### config.mk
export PLATFORM = asap7
export DESIGN_NAME = tick_timer
export DESIGN_NICKNAME = d
export VERILOG_FILES = /design/src/rtl/tick_timer.sv
export SDC_FILE = /design/constraint.sdc
export NUM_CORES = 1
export LEC_CHECK = 0
export BUFFER_PORTS_ARGS = -buffer_cell BUFx3_ASAP7_75t_R
export CAP_MARGIN = 20
export CORE_MARGIN = 1.2
export CORE_UTILIZATION = 56
export CORNER = TC
export CTS_CLUSTER_SIZE = 14
export DETAILED_ROUTE_END_ITERATION = 10
export PLACE_DENSITY = 0.8
export SYNTH_ARGS = -nofsm -noshare
export SYNTH_HDL_FRONTEND = slang
export SYNTH_SLANG_ARGS = --single-unit
export TNS_END_PERCENT = 100
### constraint.sdc
# times in ps, capacitances in fF
create_clock -name clock_input -period 380 [get_ports clock_input]
set_input_delay 38 -clock clock_input [delete_from_list [all_inputs] [get_ports clock_input]]
set_output_delay 38 -clock clock_input [all_outputs]
set_load 10 [all_outputs]
### src/rtl/tick_timer.sv
// Tick timer: synchronises a divided clock, turns its rising edges into one-cycle
// ticks and counts them down from a programmable period (one-shot or auto-reload).
module tick_timer #(
    parameter int WIDTH       = 8,
    parameter int SYNC_STAGES = 2
) (
    input  logic             clock_input,
    input  logic             reset,
    input  logic             slow_clock,
    input  logic             load,
    input  logic [WIDTH-1:0] period,
    input  logic             start,
    input  logic             stop,
    input  logic             auto_reload,
    output logic             tick,
    output logic [WIDTH-1:0] count,
    output logic             running,
    output logic             expired,
    output logic             error
);

    typedef enum logic [1:0] {IDLE, RUN, PAUSE, DONE} state_t;

    localparam logic [WIDTH-1:0] ONE = {{(WIDTH-1){1'b0}}, 1'b1};

    state_t                 state;
    state_t                 state_n;
    logic [SYNC_STAGES-1:0] sync;
    logic                   prev;
    logic                   tick_c;
    logic [WIDTH-1:0]       reload;
    logic [WIDTH-1:0]       reload_n;
    logic [WIDTH-1:0]       count_n;
    logic                   expired_n;
    logic                   error_n;

    // History flops reset high so a slow_clock already high at release is not an edge.
    always_ff @(posedge clock_input or posedge reset) begin
        if (reset) begin
            sync <= '1;
            prev <= 1'b1;
            tick <= 1'b0;
        end else begin
            sync <= {sync[SYNC_STAGES-2:0], slow_clock};
            prev <= sync[SYNC_STAGES-1];
            tick <= tick_c;
        end
    end

    assign tick_c = sync[SYNC_STAGES-1] & ~prev;

    always_ff @(posedge clock_input or posedge reset) begin
        if (reset) begin
            state   <= IDLE;
            count   <= '0;
            reload  <= '0;
            expired <= 1'b0;
            error   <= 1'b0;
        end else begin
            state   <= state_n;
            count   <= count_n;
            reload  <= reload_n;
            expired <= expired_n;
            error   <= error_n;
        end
    end

    // Start is resolved first; stop then turns any resulting RUN into PAUSE.
    always_comb begin
        state_n   = state;
        count_n   = count;
        reload_n  = reload;
        expired_n = 1'b0;
        error_n   = error;
        if (load) begin
            error_n = 1'b0;
        end
        case (state)
            IDLE: begin
                if (load) begin
                    reload_n = period;
                    count_n  = period;
                end
                if (start) begin
                    if (reload_n != '0) begin
                        state_n = RUN;
                    end else begin
                        error_n = 1'b1;
                    end
                end
            end
            RUN: begin
                if (load) begin
                    reload_n = period;
                end
                if (tick_c) begin
                    if (count == ONE) begin
                        expired_n = 1'b1;
                        if (auto_reload) begin
                            count_n = reload;
                        end else begin
                            count_n = '0;
                            state_n = DONE;
                        end
                    end else if (count > ONE) begin
                        count_n = count - ONE;
                    end
                end
            end
            PAUSE: begin
                if (load) begin
                    reload_n = period;
                    count_n  = period;
                end
                if (start) begin
                    state_n = RUN;
                end
            end
            DONE: begin
                if (load) begin
                    reload_n = period;
                    count_n  = period;
                    state_n  = IDLE;
                end else if (start) begin
                    count_n = reload;
                    state_n = RUN;
                end
            end
            default: state_n = IDLE;
        endcase
        if (stop && state_n == RUN) begin
            state_n = PAUSE;
        end
    end

    assign running = (state == RUN);

endmodule

==> flow_summary.yaml, run 1 <==
status:
  outcome: "complete, no violations"
timing:
  hold_viol: 0
  setup_viol: 0
  clock.fmax_mhz: 3140
  finalMaxSlewViolations: 0
  post-route-period-util_pct: 83.8
  max_slew_margin_pct: 32.6
  fin_ws_ps: 61.4
  skew_ps: 5.49
  rsz0062_at_grt: "no"
  tns_ps: 0
  worstMarginPinSlew_ps: 216
  min_period_ps: 319
critical_path:
  worst_ep_arrival_time_ps: 281
  critPathKind: "flip-flop to primary output"
  reg2reg_slack_ps: 72
  cp-start-kind: "flip-flop"
  crit_fanout: 9
  cp-end-kind: "primary output"
  cp_data_required_time_ps: 342
  r2r-end: "count[0]$_DFFE_PP0P_"
  reg2reg_from: "count[1]$_DFFE_PP0P_"
  reg2regPathDepth: 5
drt:
  drc: 0
  antenna_left: 0
  viasPerCell: 6.58
  drtIter0Drc: 27
  first_pass_iters: 3
  wl_per_cell_um: 1.63
  wirelength_um: 408
  num_vias: 1651
hold_path:
  min_path_cells: 3
  hold_start: "period[0]"
  worstHoldEndpoint: "reload[0]$_DFF_PP0_"
  hp-class: "input pin to flip-flop"
synthesis:
  async_flop_share_pct: 100
  yosysWarnings: 1
  syn_avg_cell_area_sq_um: 0.136
  syn_inst: 158
  synth_ff_type: "DFFASRHQNx1"
  ys_seq_elements: 24
  syn-cell-area_sq_um: 21.5
  synth.distinct_cells: 29
  yosysSeqAreaShare_pct: 42.4
finish:
  drive_above_1_share_pct: 25.6
  syn2layout_area_growth_pct: 20.3
  nets: 223
  diodes: 0
clocking:
  clkTransAtPathRegs_ps: 43
  clockRootBuffer: "BUFx2"
  htree_levels: 1
  clock-sinks: 24
  cts_buffer_depth: 2
  cts_setup_buffers: 0
  clock_latency_ps: 51
  cts_buffers: 3
  cts_tree: "built"
run:
  maxCapViolations: 0
floorplan:
  io_pins: 27
  core_sq_um: 36.2
  die_w_um: 8.59
  die_height_um: 8.59
  initial_core_util_pct: 59.2
  design.die.area_sq_um: 73.8
  num_rows: 22
placement:
  gp_congestion: 0.515
  place_ws_ps: 76.4
  portBuffers: 26
  dp_hpwl_um: 318
power:
  ir_worst_vdd_v: 0.00450
  power.leakage_nw: 16.1
  power.density_mw_per_mm2: 14500
global_routing:
  grtUsageTotal_pct: 6.93
  grt_pass1_vias: 1497
  grt_pass1_wl_um: 691
  grt-ovfl-total: 0
  grt_max_degree: 25
[routing by layer]
| layer | track usage, % | vias to the layer above | wire length, um |
|---|---|---|---|
| M7 | 0 | - | 0 |
| M6 | 0 | 0 | 0 |
| M5 | 2.44 | 0 | 15 |
| M4 | 2.02 | 16 | 44 |
| M3 | 13.7 | 127 | 199 |
| M2 | 15.6 | 884 | 149 |
| M1 | - | 624 | - |
[registers in the layout, summed over array words and instances (netlist names)]
signal and count:
count 8, error 1, expired 1, prev 1
reload 8, state 2, sync 2, tick 1
[power breakdown]
part	switching, mW	leakage, nW	internal, mW
combinational	0.139	11.7	0.0868
clock	0.0232	0.281	0.00935
sequential	0.0278	4.11	0.0892
[worst max-delay path, stage by stage (launching register included)]
cell         delay, ps
DFFASRHQNx1         96
NAND2x1             47
INVx1               42
BUFx3               42
[Yosys cell counts, types with 2 or more instances]
cell type	number	share of area, %
AND2x2	4	1.6
AND3x1	6	2.4
AND4x1	6	2.9
AO21x1	19	7.7
AO221x1	2	1.4
AO22x1	4	2.4
AOI21x1	2	1.1
AOI22x1	5	3.4
BUFx2	5	1.7
BUFx6f	3	2.0
DFFASRHQNx1	24	42
INVx1	28	5.7
NAND2x1	7	2.9
NAND3x1	2	1.5
NOR2x1	4	1.6
OA211x2	5	2.7
OA21x2	6	2.9
OAI21x1	8	4.3
OAI22x1	3	2.0
OR3x1	5	2.0
OR5x1	2	1.1
[layout make-up]
class / instances / area, sq um
tie cells: 24 / 1.05
inverters: 28 / 1.22
multi-input cells: 96 / 10.2
repair buffers: 31 / 2.67
clock inverters: 1 / 0.0729
fillers: 212 / 10.4
flip-flops and latches: 24 / 9.10
clock buffers: 3 / 0.219
well taps: 44 / 1.28
[timing repair]
action                                 4_1_cts  5_1_grt
hold buffers                                 3        0
gates resized for setup                      0        0
endpoints found under the hold margin        2        0
[through the flow]
| step | hold slack [ps] | instance area (sq um) | total power [mW] | utilization [%] | std cells |
|---|---|---|---|---|---|
| 2_1_floorplan | 27.6 | 22.5 | 0.316 | - | 181 |
| 3_3_place_gp | 42.0 | 25.3 | 0.341 | 69.8 | 244 |
| 3_5_place_dp | 42.1 | 25.3 | 0.344 | 69.8 | 244 |
| 4_1_cts | 2.35 | 25.8 | 0.375 | 71.2 | 251 |
| 5_1_grt | 0.409 | 25.8 | 0.389 | 71.2 | 251 |
| 6_report | 2.49 | 25.8 | 0.375 | 71.2 | 251 |
[cell families (layout without fill, tap and decap cells)]
group / after synthesis / after routing / share of synthesized area, %
compound gates: 56 / 56 / 29.3
xor+xnor: 1 / 1 / 0.747
buf+inv: 37 / 63 / 9.85
flops: 24 / 24 / 42.4
other cells: 1 / 24 / 0.204
simple gates: 39 / 39 / 17.5
[cells in the final DEF, fill, tap and decap left out, drive strengths merged]
cell,instances
AND3,6
NOR2,4
OR5,2
AOI22,5
AOI21,2
INV,29
NAND2,7
AO32,1
OAI22,3
DFFASRHQN,24
TIEHI,24
AND2,4
XOR2,1
AO221,2
AND4,7
AO22,4
OR4,1
OAI21,8
BUF,34
OA21,6
AO21,19
OA211,5
OR2,1
AOI211,1
OR3,5
NAND3,2
[how the worst max path moves through the flow]
stage	start	to	slack, ps
final	state[1]$_DFF_PP0_	running	61
after detailed placement	count[1]$_DFFE_PP0P_	count[0]$_DFFE_PP0P_	76
after floorplan	state[0]$_DFF_PP0_	count[7]$_DFFE_PP0P_	89
after global placement	count[0]$_DFFE_PP0P_	count[1]$_DFFE_PP0P_	83
after global routing	state[1]$_DFF_PP0_	running	52
after CTS	state[1]$_DFF_PP0_	running	65
No activity file was read; power rests on OpenSTA's default activity.
==> run 2, diff against run 1 <==
- CORE_UTILIZATION: 56 -> 51
- PLACE_DENSITY: 0.8 -> 0.77
- clock period: 380 -> 280 ps (I/O delays scaled with it)
==> run 2 against run 1 <==
  * Cell count is 8.4% higher
  * Clock skew up 0.17 ps
  * Non-clock buffer count is 19 higher
  * Critical path type is now flip-flop to flip-flop
  * Critical endpoint is now count[0]$_DFFE_PP0P_
  * Largest cell class unchanged
==> flow_summary.yaml, run 2 (synthesis results as in run 1) <==
global_routing:
  grt_pass1_vias: 1651
  grtUsageTotal_pct: 7.26
  grt_max_degree: 18
  grt-ovfl-total: 0
  grt_pass1_wl_um: 752
finish:
  stdcell_count: 272
  drive_above_1_share_pct: 33.6
  design_area_sq_um: 27.5
  reg_top3: "count x8, reload x8"
  diodes: 0
  mostFrequentLayoutCell: "BUFx3"
  syn2layout_area_growth_pct: 28.3
  nets: 242
  nFillCells: 207
  most-common-layout-cells: "BUFx3 (39), INVx1 (26), DFFASRHQNx1 (24), TIEHIx1 (24), AO21x1 (19)"
clocking:
  htree_levels: 1
  clkTransAtPathRegs_ps: 43
  cts_tree: "built"
  cts_buffer_depth: 2
  cts_buffers: 3
  clock_latency_ps: 51
  clockRootBuffer: "BUFx2"
  cts_setup_buffers: 0
  clock-sinks: 24
drt:
  wirelength_um: 444
  wl_m3_um: 231
  dr_wl_m4_um: 50
  highest_layer: "M5"
  num_vias: 1750
  antenna_left: 0
  m2Wirelength_um: 147
  drc: 0
  first_pass_iters: 4
  wl_per_cell_um: 1.63
  viasPerCell: 6.43
  drtIter0Drc: 39
timing:
  setup_viol: 0
  skew_ps: 5.66
  clock.fmax_mhz: 3690
  whs_ps: 3.77
  worstMarginPinSlew_ps: 109
  min_period_ps: 271
  finalMaxSlewViolations: 0
  hold_viol: 0
  max_slew_margin_pct: 65.9
  post-route-period-util_pct: 96.8
  tns_ps: 0
  rsz0062_at_grt: "no"
  fin_ws_ps: 9.08
critical_path:
  cpPeakStageDelay_ps: 67
  critPathKind: "flip-flop to flip-flop"
  cp-end-kind: "flip-flop"
  cp-start-kind: "flip-flop"
  crit_fanout: 11
  cp_data_required_time_ps: 311
  crit_chain: "AND4x2 > AOI211x1 > OA21x2 > OA211x2 > AOI22x1"
  worst_ep_arrival_time_ps: 302
  crit_slowest_cell: "DFFASRHQNx1"
power:
  ir_worst_vdd_v: 0.00671
  power.leakage_nw: 18.1
  power.density_mw_per_mm2: 19800
floorplan:
  design.die.area_sq_um: 79.0
  core_sq_um: 39.9
  initial_core_util_pct: 53.8
  die_w_um: 8.89
  num_rows: 23
  io_pins: 27
  die_height_um: 8.89
placement:
  gp_congestion: 0.501
  dp_hpwl_um: 367
  dp_cells: 257
  place_ws_ps: 14.6
  portBuffers: 26
  dpl-instance-area_sq_um: 26.4
status:
  outcome: "complete, no violations"
run:
  maxCapViolations: 0
hold_path:
  hp-class: "input pin to flip-flop"
[run 2: changes by cell type in the layout (fill, tap and decap cells not counted), moves of 2 or more]
cell   delta
BUFx3    +11
INVx2     +2
INVx1     -2
BUFx2     +8
[run 2: path summary, 6_finish.rpt]
check | startpoint | endpoint | slack, ps | depth (start not counted)
min | slow_clock | sync[0]$_DFF_PP1_ | 4 | 3
max | count[6]$_DFFE_PP0P_ | count[0]$_DFFE_PP0P_ | 9 | 5
max reg2reg | count[6]$_DFFE_PP0P_ | count[0]$_DFFE_PP0P_ | 9 | 5
min reg2reg | sync[0]$_DFF_PP1_ | sync[1]$_DFF_PP1_ | 46 | 1
max in group asynchronous | reset | reload[7]$_DFF_PP0_ | 189 | 4
min in group asynchronous | reset | expired$_DFF_PP0_ | 9 | 3
[run 2: cell type report]
class,count,area (sq um),area share [%]
Multi-Input combinational cell,96,10.3,37.3
Sequential cell,24,9.10,33.1
Timing Repair Buffer,50,4.21,15.3
Tap cell,46,1.34,4.87
Inverter,28,1.25,4.56
Tie cell,24,1.05,3.81
Clock buffer,3,0.219,0.794
Clock inverter,1,0.0729,0.265
[run 2: critical path, delay by kind of cell, from the launching register on]
family,cells,cell delay [ps]
compound gates,4,138
flops,1,67
simple gates,1,46
[run 2: repair_timing]
item                       in CTS  in global routing
resized for setup               1                  1
setup endpoints to repair       1                  1
hold buffers                   10                  1
pin swaps                       0                  1
hold endpoints to repair       16                  1
[run 2: power by group]
group / total (mW) / switching [mW] / internal [mW] / leakage, nW
Clock: 0.0439 / 0.0312 / 0.0127 / 0.281
Sequential: 0.138 / 0.0175 / 0.121 / 4.11
Combinational: 0.362 / 0.219 / 0.143 / 13.7
[run 2: metal layers]
metal,up-vias,track usage (%)
M1,662,-
M2,946,15.5
M3,124,15.4
M4,18,2.00
M5,0,2.24
M6,0,0
M7,-,0
[run 2: metrics by stage]
stage / power [mW] / util, %
floorplan: 0.430 / -
global placement: 0.491 / 66.1
detailed placement: 0.497 / 66.1
CTS: 0.544 / 68.8
global route: 0.564 / 69.0
finish: 0.545 / 69.0
==> run 3, diff against run 2 <==
- ABC_AREA: not set -> 1
- CORE_UTILIZATION: 51 -> 52
- PLACE_DENSITY: 0.77 -> 0.78
==> run 3 against run 2 <==
  * Count of clock-buffer cells in the layout unchanged
  * Utilization fell by 0.82 points
  * Via count shrank 7.9%
  * Clock power shrank 7.1%
  * Sequential share of layout area fell by 2.0 points
  * Global-route usage shrank 0.76 points
  * Sequential power up 8%
  * Power grew 8.9%
  * Routed wire length fell by 8.3%
  * Largest power group unchanged
  * Critical endpoint is now running
==> flow_summary.yaml, run 3 <==
status:
  outcome: "complete, no violations"
clocking:
  cts_buffer_depth: 2
  clock-sinks: 24
  htree_levels: 1
  cts_buffers: 3
  clkTransAtPathRegs_ps: 40
  cts_tree: "built"
  clock_latency_ps: 49
  clockRootBuffer: "BUFx2"
floorplan:
  core_sq_um: 43.0
  initial_core_util_pct: 54.1
  die_w_um: 9.09
  design.die.area_sq_um: 82.7
  die_height_um: 9.09
  num_rows: 24
  io_pins: 27
critical_path:
  cp_data_required_time_ps: 252
  cp-end-kind: "primary output"
  cp-start-kind: "flip-flop"
  cpPeakStageDelay_ps: 68
  r2r-end: "count[1]$_DFFE_PP0P_"
  crit_slowest_cell: "DFFASRHQNx1"
  worst_ep_arrival_time_ps: 233
  reg2reg_from: "count[4]$_DFFE_PP0P_"
  reg2reg_slack_ps: 25
  crit_fanout: 9
  critPathKind: "flip-flop to primary output"
  crit_chain: "INVx1 > NAND2x2 > INVx3 > BUFx3"
  reg2regPathDepth: 7
placement:
  dp_hpwl_um: 335
  portBuffers: 26
  gp_congestion: 0.489
  place_ws_ps: 26.3
power:
  total_power_mw: 0.593
  intPower_mw: 0.285
  ir_worst_vdd_v: 0.00447
  switching_power_mw: 0.308
  power.leakage_nw: 18.6
  p_comb_share_pct: 68.0
  p_sw_share_pct: 52.0
  clock_power_share_pct: 6.9
  sequentialPowerShare_pct: 25.1
  power.density_mw_per_mm2: 20200
drt:
  wirelength_um: 407
  first_pass_iters: 2
  highest_layer: "M5"
  viasPerCell: 5.65
  wl_m3_um: 203
  num_vias: 1611
  wl_per_cell_um: 1.43
  drc: 0
  drtIter0Drc: 32
  dr_wl_m4_um: 35
  m2Wirelength_um: 157
  antenna_left: 0
synthesis:
  syn-cell-area_sq_um: 23.3
  synthTopCellsByArea: "DFFASRHQNx1 (39%), AOI21x1 (10%), OAI21x1 (7.5%)"
  synth.distinct_cells: 25
  synth.largest_area_cell: "DFFASRHQNx1"
  synth-simple-area-share_pct: 25.8
  synth_comb_area_leader: "simple AND/OR/NAND/NOR gates"
  synth_common_cells: "INVx1 (29), DFFASRHQNx1 (24), AOI21x1 (20)"
  synth_fa_ha_area_share_pct: 0
  yosysMostFrequentCell: "INVx1"
  synth_compound_area_share_pct: 24.1
  async_flop_share_pct: 100
  yosysWarnings: 1
  syn_avg_cell_area_sq_um: 0.137
  syn_inst: 170
  synthXorXnorAreaFrac_pct: 2.75
  ys_seq_elements: 24
  synth_top_area_share_pct: 39.0
  yosysSeqAreaShare_pct: 39.0
  synth_ff_type: "DFFASRHQNx1"
finish:
  mostFrequentLayoutCell: "BUFx3"
  drive_above_1_share_pct: 33.8
  diodes: 0
  syn2layout_area_growth_pct: 25.9
  nets: 254
  most-common-layout-cells: "BUFx3 (33), INVx1 (29), DFFASRHQNx1 (24), TIEHIx1 (24), AOI21x1 (20)"
  reg_top3: "count x8, reload x8"
timing:
  rsz0062_at_grt: "no"
  min_period_ps: 261
  clock.fmax_mhz: 3830
  fin_ws_ps: 18.9
  hold_viol: 0
  setup_viol: 0
  max_slew_margin_pct: 59.5
  tns_ps: 0
  finalMaxSlewViolations: 0
  skew_ps: 4.51
  worstMarginPinSlew_ps: 130
  post-route-period-util_pct: 93.2
global_routing:
  grt_pass1_vias: 1564
  grt_max_degree: 21
  grtUsageTotal_pct: 6.49
  grt_pass1_wl_um: 681
  grt-ovfl-total: 0
hold_path:
  min_path_cells: 2
  hp-class: "input pin to flip-flop"
  hold_start: "load"
  worstHoldEndpoint: "error$_DFF_PP0_"
run:
  maxCapViolations: 0
-- run 3: metal layers --
metal / GRT usage (%) / up-vias
M4: 2.42 / 16
M5: 1.66 / 0
M6: 0 / 0
M2: 14.8 / 884
M7: 0 / -
M3: 12.7 / 68
M1: - / 643
-- run 3: cell families after synthesis --
family / Yosys count
xor gates and xnor gates: 4
and+or+nand+nor: 58
DFF: 24
other: 1
buffers and inverters: 35
AOI/OAI and AO/OA: 48
-- run 3: critical path: cells and delay by family (launching register included) --
| kind | cells | cell delay [ps] |
|---|---|---|
| buffers and inverters | 3 | 90 |
| AND/OR/NAND/NOR | 1 | 23 |
| flip-flops | 1 | 68 |
-- run 3: final cells by class --
class / instances / area (sq um)
multi-input combinational: 110 / 12.3
sequential: 24 / 9.10
fill: 233 / 13.7
timing repair buffer: 45 / 3.83
tap: 48 / 1.40
clock buffer: 3 / 0.219
inverter: 31 / 1.41
tie: 24 / 1.05
-- run 3: how the worst max path moves through the flow --
stage | endpoint | start | slack (ps)
after floorplan | state[0]$_DFF_PP0_ | count[0]$_DFFE_PP0P_ | 31
after global placement | count[0]$_DFFE_PP0P_ | count[4]$_DFFE_PP0P_ | 33
after detailed placement | count[0]$_DFFE_PP0P_ | count[4]$_DFFE_PP0P_ | 26
after CTS | running | state[1]$_DFF_PP0_ | 2
after global routing | running | state[0]$_DFF_PP0_ | 5
final | running | state[0]$_DFF_PP0_ | 19
-- run 3: per-stage QoR --
step                      hold WS (ps)  instance area [sq um]  util, %  std cells
after floorplan                   17.6                   24.3        -        193
after global placement            32.0                   28.2     65.4        270
after detailed placement          32.1                   28.2     65.4        270
after CTS                         4.17                   29.2     67.9        284
after global routing              1.34                   29.3     68.2        285
final                             3.25                   29.3     68.2        285
-- run 3: timing repair --
action / CTS / global route
hold endpoints to repair: 14 / 0
gates resized for setup: 1 / 1
endpoints found under the setup margin: 1 / 1
setup buffers: 0 / 1
hold buffers: 11 / 0
cloned: 0 / 0
-- run 3: power groups by stage --
| stage | sequential, mW | clock, mW | combinational, mW |
|---|---|---|---|
| global placement | 0.153 | 0 | 0.390 |
| CTS | 0.151 | 0.0416 | 0.400 |
| global route | 0.151 | 0.0448 | 0.421 |
| floorplan | 0.160 | 0 | 0.320 |
| detailed placement | 0.154 | 0 | 0.395 |
| finish | 0.149 | 0.0408 | 0.403 |
